File: src/rtl/fetch_unit_pkg.sv
// Shared definitions for the instruction-fetch unit: FSM encoding, default PC
// constants and the word-alignment check.
package fetch_unit_pkg;

  typedef enum logic {
    F_IDLE = 1'b0,
    F_WAIT = 1'b1
  } fetch_state_e;

  localparam int          PC_INC_DEFAULT   = 4;
  localparam int          RESET_PC_DEFAULT = 0;
  localparam logic [1:0]  ALIGN_MASK       = 2'b11;

  function automatic logic word_misaligned(input logic [1:0] addr_lsb);
    return |(addr_lsb & ALIGN_MASK);
  endfunction

endpackage

File: src/rtl/fetch_unit_pc_reg.sv
// Program counter with sequential incrementer and branch-redirect mux.
// The PC only moves when the fetch unit commits a write-back.
module fetch_unit_pc_reg
  import fetch_unit_pkg::*;
#(
  parameter int                ADDR_W   = 32,
  parameter logic [ADDR_W-1:0] RESET_PC = ADDR_W'(RESET_PC_DEFAULT),
  parameter int                PC_INC   = PC_INC_DEFAULT
) (
  input  logic              clk,
  input  logic              reset,
  input  logic              commit,
  input  logic              branch_taken,
  input  logic [ADDR_W-1:0] branch_target,
  output logic [ADDR_W-1:0] pc,
  output logic [ADDR_W-1:0] pc_plus,
  output logic [ADDR_W-1:0] next_pc
);

  logic [ADDR_W-1:0] pc_q;
  logic [ADDR_W-1:0] pc_d;

  // Wraps modulo 2^ADDR_W by truncation.
  assign pc_plus = pc_q + ADDR_W'(PC_INC);
  assign next_pc = branch_taken ? branch_target : pc_plus;
  assign pc      = pc_q;

  always_comb begin
    pc_d = pc_q;
    if (commit) begin
      pc_d = next_pc;
    end
  end

  always_ff @(posedge clk) begin
    if (reset) begin
      pc_q <= RESET_PC;
    end else begin
      pc_q <= pc_d;
    end
  end

endmodule

File: src/rtl/fetch_unit.sv
// Instruction-fetch unit: issues one word read per IF/WB stage strobe, holds
// the IR, and stalls the stage controller while a read is outstanding.
module fetch_unit
  import fetch_unit_pkg::*;
#(
  parameter int                ADDR_W   = 32,
  parameter int                DATA_W   = 32,
  parameter logic [ADDR_W-1:0] RESET_PC = ADDR_W'(RESET_PC_DEFAULT),
  parameter int                PC_INC   = PC_INC_DEFAULT
) (
  input  logic              clk,
  input  logic              reset,
  input  logic              stateIF,
  input  logic              stateWB,
  input  logic              branch_taken,
  input  logic [ADDR_W-1:0] branch_target,
  output logic              imem_req,
  output logic [ADDR_W-1:0] imem_addr,
  input  logic [DATA_W-1:0] imem_rdata,
  input  logic              imem_valid,
  output logic [ADDR_W-1:0] pc,
  output logic [ADDR_W-1:0] pc_plus,
  output logic [DATA_W-1:0] ir,
  output logic              instr_valid,
  output logic              fetch_busy,
  output logic              fetch_err
);

  fetch_state_e      state_q, state_d;
  logic [ADDR_W-1:0] req_addr_q, req_addr_d;
  logic [DATA_W-1:0] ir_q, ir_d;
  logic              instr_valid_q, instr_valid_d;
  logic              fetch_err_q, fetch_err_d;

  logic              trigger;
  logic              commit;
  logic [ADDR_W-1:0] next_pc;
  logic [ADDR_W-1:0] fetch_addr;
  logic              misaligned;

  fetch_unit_pc_reg #(
    .ADDR_W   (ADDR_W),
    .RESET_PC (RESET_PC),
    .PC_INC   (PC_INC)
  ) u_pc_reg (
    .clk           (clk),
    .reset         (reset),
    .commit        (commit),
    .branch_taken  (branch_taken),
    .branch_target (branch_target),
    .pc            (pc),
    .pc_plus       (pc_plus),
    .next_pc       (next_pc)
  );

  // WB wins over IF when both strobes arrive together.
  assign trigger    = (state_q == F_IDLE) & (stateIF | stateWB) & ~fetch_err_q;
  assign commit     = trigger & stateWB;
  assign fetch_addr = stateWB ? next_pc : pc;
  assign misaligned = word_misaligned(fetch_addr[1:0]);

  always_comb begin
    state_d       = state_q;
    req_addr_d    = req_addr_q;
    ir_d          = ir_q;
    instr_valid_d = instr_valid_q;
    fetch_err_d   = fetch_err_q;
    case (state_q)
      F_IDLE: begin
        if (trigger) begin
          instr_valid_d = 1'b0;
          req_addr_d    = fetch_addr;
          if (misaligned) begin
            fetch_err_d = 1'b1;
          end else begin
            state_d = F_WAIT;
          end
        end
      end
      F_WAIT: begin
        if (imem_valid) begin
          ir_d          = imem_rdata;
          instr_valid_d = 1'b1;
          state_d       = F_IDLE;
        end
      end
      default: state_d = F_IDLE;
    endcase
  end

  always_ff @(posedge clk) begin
    if (reset) begin
      state_q       <= F_IDLE;
      req_addr_q    <= '0;
      ir_q          <= '0;
      instr_valid_q <= 1'b0;
      fetch_err_q   <= 1'b0;
    end else begin
      state_q       <= state_d;
      req_addr_q    <= req_addr_d;
      ir_q          <= ir_d;
      instr_valid_q <= instr_valid_d;
      fetch_err_q   <= fetch_err_d;
    end
  end

  // Busy drops on the cycle the data returns so the controller advances on the IR-load edge.
  assign fetch_busy  = trigger | ((state_q == F_WAIT) & ~imem_valid);
  assign imem_req    = (state_q == F_WAIT);
  assign imem_addr   = req_addr_q;
  assign ir          = ir_q;
  assign instr_valid = instr_valid_q;
  assign fetch_err   = fetch_err_q;

endmodule

File: config.mk
export PLATFORM = asap7
export DESIGN_NAME = fetch_unit
export DESIGN_NICKNAME = d
export VERILOG_FILES = /design/src/rtl/fetch_unit_pkg.sv /design/src/rtl/fetch_unit_pc_reg.sv /design/src/rtl/fetch_unit.sv
export SDC_FILE = /design/constraint.sdc
export NUM_CORES = 1
export LEC_CHECK = 0
export BUFFER_PORTS_ARGS = -buffer_cell BUFx4_ASAP7_75t_R
export CORE_MARGIN = 1
export CORE_UTILIZATION = 30
export CORNER = TC
export CTS_CLUSTER_SIZE = 30
export DETAILED_ROUTE_END_ITERATION = 7
export PLACE_DENSITY = 0.53
export SYNTH_ARGS = -nofsm -noshare
export SYNTH_HDL_FRONTEND = slang
export SYNTH_SLANG_ARGS = --single-unit
File: constraint.sdc
# times in ps, capacitances in fF
create_clock -name clk -period 540 [get_ports clk]
set_input_delay 0 -clock clk [delete_from_list [all_inputs] [get_ports clk]]
set_output_delay 0 -clock clk [all_outputs]
set_load 1 [all_outputs]
==> impl_metrics.toml, run 1 <==
[floorplanning]
die_y_um = 18.6
initial_core_util_pct = 30.2
chipWidth_um = 18.6
dieArea_um2 = 344
ios = 202
rows = 61
core_area_um2 = 272

[route]
wl_m4_um = 258
drtAntennaViolNets = 0
totalWireLength_mm = 2.59
wire_per_inst_um = 2.29
first_iter_violations = 216
drc = 0
wl_m3_mm = 1.20
m2_length_mm = 1.07
via_per_inst = 6.70
drtPass1Iterations = 5
vias = 7610

[yosys]
seq_area_frac_synth_pct = 35.1
synth.ff_latch_count = 99
syn_inst = 681
synth_area_um2 = 82.2
synth_cell_types = 33
synth.net_count = 751
syn_avg_cell_area_um2 = 0.121
yosys_warnings = 1

[clocking]
htree_levels = 3
post-cts-setup-buffers = 0
worst_skew_pair.late_latency_ps = 69
clkTransAtPathRegs_ps = 32
cts_buffers = 9
clockBufferDepth = 2
clkSinkCount = 99
cts-root-buf = "BUFx4"
cts_tree = "done"

[timing]
max_freq_mhz = 2120
finalSetupTns_ps = 0
fin_ws_ps = 68.4
final.min_clock_period_ps = 472
worst_pin_slew_ps = 233
slew_violations = 0
rsz0062_at_grt = "false"
setup_viol = 0
max_slew_margin_pct = 27.0
finalClockSkew_ps = 5.89
fin_crit_sh_pct = 87.3
hold_viol = 0

[global_route]
grt_max_degree = 57
grt_usage_pct = 8.90
overflow = 0
grt_pass1_wl_mm = 3.87
grt_pass1_vias = 7176

[final_layout]
drive_above_1_share_pct = 54.9
nets = 1078
area_delta_synth_final_pct = 43.3
diodes = 0

[power_and_ir_drop]
leakage_nw = 116
ir_drop_mv = 2.33
power_density_mw_per_mm2 = 6150

[place]
place_congestion = 0.539
place_ws_ps = 135
io_buffers = 201
hpwlAfterDp_mm = 1.73

[outcome]
status = "completed"

[critical_path]
cp_max_fo = 11
cp-end-kind = "output port"
ff2ff_path_depth = 6
critical_path_arrival_ps = 472
cp.required_ps = 540
timing_worst_setup_path_type = "reg2out"
critPathLaunchType = "flop"

[min_path]
hold_path_class = "in2reg"
min_path_cells = 5

[job]
drv_cap = 0
-- layout make-up --
| type | instances | area [µm²] |
|---|---|---|
| fill | 1439 | 154 |
| multi-input combinational | 414 | 44.0 |
| timing repair buffer | 374 | 33.2 |
| sequential | 99 | 28.9 |
| inverter | 110 | 4.84 |
| tap | 122 | 3.56 |
| clock buffer | 13 | 2.67 |
| clock inverter | 3 | 0.598 |
-- worst paths after layout --
path                                from  slack, ps                            to
max          u_pc_reg.pc[2]$_SDFFE_PP0P_         68                   pc_plus[26]
min                     branch_target[4]          5   u_pc_reg.pc[4]$_SDFFE_PP0P_
max reg2reg  u_pc_reg.pc[2]$_SDFFE_PP0P_        126  u_pc_reg.pc[25]$_SDFFE_PP0P_
min reg2reg   imem_addr[17]$_SDFFE_PP0P_         59    imem_addr[17]$_SDFFE_PP0P_
-- through the flow --
stage | hold slack, ps | utilization [%] | cell area (µm²) | cells | total power [W]
2_1_floorplan | 9.33 | - | 82.2 | 681 | 0.000430
4_1_cts | 1.28 | 43.2 | 117 | 1131 | 0.000729
3_3_place_gp | 36.4 | 37.6 | 102 | 953 | 0.000518
3_5_place_dp | 36.5 | 37.6 | 102 | 953 | 0.000517
5_1_grt | 1.14 | 43.3 | 118 | 1135 | 0.000748
6_report | 4.50 | 43.3 | 118 | 1135 | 0.000725
-- worst max-delay path: stages (launching register included) --
cell and delay (ps):
DFFHQNx1 84, OR5x1 82, OR3x1 78, NOR3x1 53
AND2x2 36, XNOR2x2 37, BUFx4 26
-- sequential cells by signal (all words and copies together), names as in the netlist --
| signal | cells |
|---|---|
| instr_valid | 1 |
| ir | 32 |
| imem_addr | 32 |
| imem_req | 1 |
| u_pc_reg.pc | 32 |
| fetch_err | 1 |
-- where the power goes --
group          internal (W)  leakage, nW  switching, W
clock network      0.000108         4.45     0.0000874
registers          0.000255         22.2     0.0000198
logic              0.000147         89.0      0.000108
total              0.000510          116      0.000215
-- cell usage after synthesis --
cell type | count | area (µm²)
AOI21x1 | 18 | 2.10
OR3x1 | 20 | 1.75
OAI21x1 | 13 | 1.52
AO32x1 | 6 | 0.700
OA21x2 | 34 | 3.47
BUFx4f | 1 | 0.117
NAND2x1 | 29 | 2.54
INVx2 | 1 | 0.0583
AND2x2 | 28 | 2.45
AND4x1 | 7 | 0.714
DFFHQNx1 | 99 | 28.9
AOI22x1 | 1 | 0.146
OR5x1 | 3 | 0.350
OR4x2 | 1 | 0.117
AO21x1 | 71 | 6.21
INVx1 | 109 | 4.77
BUFx2 | 54 | 3.94
BUFx6f | 3 | 0.437
XNOR2x2 | 17 | 2.73
NOR2x1 | 22 | 1.92
XOR2x2 | 1 | 0.160
NOR3x1 | 2 | 0.321
OAI22x1 | 1 | 0.146
OR2x2 | 13 | 1.14
OA211x2 | 66 | 7.70
AOI211x1 | 8 | 1.40
AO221x1 | 14 | 2.04
OA31x2 | 3 | 0.656
OA22x2 | 1 | 0.146
OR4x1 | 16 | 1.63
AND3x1 | 16 | 1.40
AOI221x1 | 2 | 0.408
NAND3x1 | 1 | 0.160
-- routing by layer --
metal	GRT usage (%)	up-vias	share of wire [%]
M1	-	2990	-
M2	20.7	4091	41
M3	17.5	444	46
M4	3.60	85	9.9
M5	1.71	0	2.5
M6	0	0	0
M7	0	-	0
-- placed cells by master, fill, tap and decap left out, types with 4 or more instances in the layout --
| cell type | count |
|---|---|
| AO32x1 | 6 |
| DFFHQNx1 | 99 |
| NOR2x1 | 22 |
| OA211x2 | 66 |
| OR4x1 | 16 |
| AND3x1 | 16 |
| OR2x2 | 13 |
| BUFx2 | 166 |
| BUFx3 | 7 |
| OR3x1 | 20 |
| NAND2x1 | 29 |
| OA21x2 | 34 |
| AND2x2 | 28 |
| AOI21x1 | 18 |
| OAI21x1 | 13 |
| AO21x1 | 71 |
| XNOR2x2 | 17 |
| BUFx24 | 4 |
| INVx1 | 108 |
| BUFx4 | 210 |
| AOI211x1 | 8 |
| AND4x1 | 7 |
| AO221x1 | 14 |
-- cell families after synthesis --
kind of cell	after synthesis	share of synthesized area, %
DFF	99	35.1
buffers and inverters	168	11.3
and+or+nand+nor	158	17.6
xor gates and xnor gates	18	3.51
AOI/OAI and AO/OA	238	32.4
-- repair_timing --
action                                  in CTS  in global routing
hold buffers                               162                  4
gates resized for setup                      0                  0
hold endpoints to repair                    86                  5
endpoints found under the setup margin       0                  0
Power figures use the tool's default switching activity.
==> inputs of run 2 (changes only) <==
--- a/config.mk
+++ b/config.mk
@@ -5,13 +5,14 @@
 export SDC_FILE = /design/constraint.sdc
 export NUM_CORES = 1
 export LEC_CHECK = 0
+export ABC_AREA = 1
 export BUFFER_PORTS_ARGS = -buffer_cell BUFx4_ASAP7_75t_R
 export CORE_MARGIN = 1
 export CORE_UTILIZATION = 30
 export CORNER = TC
 export CTS_CLUSTER_SIZE = 30
 export DETAILED_ROUTE_END_ITERATION = 7
-export PLACE_DENSITY = 0.53
+export PLACE_DENSITY = 0.52
 export SYNTH_ARGS = -nofsm -noshare
 export SYNTH_HDL_FRONTEND = slang
 export SYNTH_SLANG_ARGS = --single-unit
==> impl_metrics.toml, run 2 <==
[outcome]
status = "completed"

[yosys]
synth_cell_types = 26
ys_top_cells_by_count = "INVx1 (127), NAND2x1 (107), DFFHQNx1 (99)"
seq_area_frac_synth_pct = 32.6
synthFlopType = "DFFHQNx1"
synth.ff_latch_count = 99
ys_async_sr_fraction_pct = 0
syn_inst = 774
synth.area.top_cells = "DFFHQNx1 (33%), NAND2x1 (11%), AOI21x1 (7.8%)"
yosys_warnings = 1
yosysTopAreaCellShare_pct = 32.6
syn_avg_cell_area_um2 = 0.114
synth.most_common_cell = "INVx1"
synth.net_count = 844
synth_top_cell_by_area = "DFFHQNx1"
synth_area_um2 = 88.6

[timing]
setup_viol = 0
final.min_clock_period_ps = 367
worst_pin_slew_ps = 253
finalClockSkew_ps = 6.30
finalSetupTns_ps = 0
fin_crit_sh_pct = 68.0
fin_ws_ps = 173
rsz0062_at_grt = "false"
max_slew_margin_pct = 21.0
hold_viol = 0
max_freq_mhz = 2720
slew_violations = 0

[final_layout]
fill_cells = 1590
mostFrequentLayoutCells = "BUFx4 (210), BUFx2 (160), INVx1 (126)"
nets = 1175
drive_above_1_share_pct = 47.9
diodes = 0
final_common_cell = "BUFx4"
area_delta_synth_final_pct = 39.6

[power_and_ir_drop]
power_density_mw_per_mm2 = 5780
finalPower_w = 0.000715
ir_drop_mv = 1.80
leakage_nw = 114
p_int_w = 0.000472
p_comb_share_pct = 39.0
switchingPower_w = 0.000243
clkPwrFrac_pct = 20.8
p_seq_share_pct = 40.2
swShare_pct = 34.0

[critical_path]
critical_path_arrival_ps = 367
timing_worst_setup_path_type = "reg2out"
cpMostUsedCell = "NAND2x1"
critPathMaxStageDelay_ps = 83
cp_max_fo = 5
rr_startpoint = "imem_req$_SDFF_PP0_"
critPathLaunchType = "flop"
cp-end-kind = "output port"
rrSetupSlack_ps = 218
slowest_stage = "DFFHQNx1"
r2r-end = "imem_addr[8]$_SDFFE_PP0P_"
ff2ff_path_depth = 7
crit_chain = "NOR2x2, NAND2x2, NOR2x2, NAND2x1, INVx1, NAND2x1, NAND2x1, INVx1, BUFx4"
cp.required_ps = 540

[place]
io_buffers = 201
place_congestion = 0.573
hpwlAfterDp_mm = 1.77
place_ws_ps = 187

[clocking]
postCtsHoldBufs = 159
cts_resized = 0
clkSinkCount = 99
worst_skew_pair.late_latency_ps = 70
cts_buffers = 9
cts_tree = "done"
clkTransAtPathRegs_ps = 35
htree_levels = 3
clockBufferDepth = 2
post-cts-setup-buffers = 0
cts-root-buf = "BUFx4"

[route]
drc = 0
totalWireLength_mm = 2.47
drtPass1Iterations = 4
vias = 7592
first_iter_violations = 85
via_per_inst = 6.14
wire_per_inst_um = 2.00
drtAntennaViolNets = 0

[floorplanning]
die_y_um = 19.2
chipWidth_um = 19.2
initial_core_util_pct = 30.4
dieArea_um2 = 368
core_area_um2 = 291
ios = 202
rows = 63

[global_route]
overflow = 0
grt_pass1_wl_mm = 3.79
grt_max_degree = 66
grt_pass1_vias = 7396
grt_usage_pct = 8.12

[job]
drv_cap = 0

[min_path]
holdPathEnd = "imem_addr[0]$_SDFFE_PP0P_"
min_path_cells = 3
hold_path_class = "in2reg"
holdCritStartpoint = "reset"
[run 2: cell types whose count changed after synthesis, sizes merged, moves of 10 or more]
| cell | change |
|---|---|
| OA21 | +16 |
| BUF | -11 |
| NAND2 | +84 |
| OA211 | -30 |
| XNOR2 | -17 |
| AOI21 | +41 |
| OR4 | -17 |
| NOR2 | +60 |
| AO221 | -14 |
| INV | +22 |
| OR3 | -20 |
| XOR2 | +12 |
| NAND3 | +10 |
| AND3 | -12 |
[run 2: cell families after synthesis]
| group | after synthesis | synth area share, % |
|---|---|---|
| buffers and inverters | 179 | 10.8 |
| and+or+nand+nor | 245 | 26.0 |
| xor gates and xnor gates | 13 | 2.35 |
| AOI/OAI and AO/OA | 238 | 28.2 |
| DFF | 99 | 32.6 |
[run 2: critical path: cells and delay by family (launching register included)]
family        cells  cell delay [ps]
buf+inv           3               57
flops             1               83
simple gates      6              153
[run 2: power groups by stage]
stage	sequential, W	combinational, W	clock, W
2_1_floorplan	0.000291	0.000170	0
3_3_place_gp	0.000298	0.000259	0
3_5_place_dp	0.000297	0.000259	0
4_1_cts	0.000288	0.000281	0.000152
5_1_grt	0.000290	0.000294	0.000157
6_report	0.000287	0.000279	0.000149
[run 2: layer usage]
metal	share of wire [%]	vias up	routed length (µm)	track usage [%]
M2	42	4001	1040	18.9
M7	0	-	0	0
M5	3.4	0	83	2.00
M1	-	3102	-	-
M4	8.7	91	216	2.78
M3	46	398	1130	15.9
M6	0	0	0	0
[run 2: cell type report]
type                    instances  area, µm²  share of cell area [%]
clock inverters                 6       1.08                   0.872
multi-input cells             496       50.1                    40.5
clock buffers                  10       1.36                    1.10
repair buffers                367       32.7                    26.4
flip-flops and latches         99       28.9                    23.3
well taps                     126       3.67                    2.97
inverters                     132       5.86                    4.74
[run 2: worst max path at each step]
stage	startpoint	end	slack (ps)	cells past startpoint
after global placement	stateWB	imem_addr[2]$_SDFFE_PP0P_	188	6
after floorplan	u_pc_reg.pc[10]$_SDFFE_PP0P_	u_pc_reg.pc[14]$_SDFFE_PP0P_	257	7
after detailed placement	stateWB	imem_addr[2]$_SDFFE_PP0P_	187	6
after CTS	u_pc_reg.pc[3]$_SDFFE_PP0P_	pc_plus[23]	169	9
after global routing	u_pc_reg.pc[3]$_SDFFE_PP0P_	pc_plus[23]	155	9
final	u_pc_reg.pc[3]$_SDFFE_PP0P_	pc_plus[23]	173	9
[run 2: through the flow]
stage                     std cells  hold slack [ps]  utilization [%]  cell area [µm²]
final                          1236            0.542             42.5              124
after CTS                      1235            0.204             42.4              124
after global placement         1060             35.9             37.6              110
after floorplan                 774             8.74                -             88.6
after detailed placement       1060             36.4             37.6              110
after global routing           1236            0.694             42.5              124
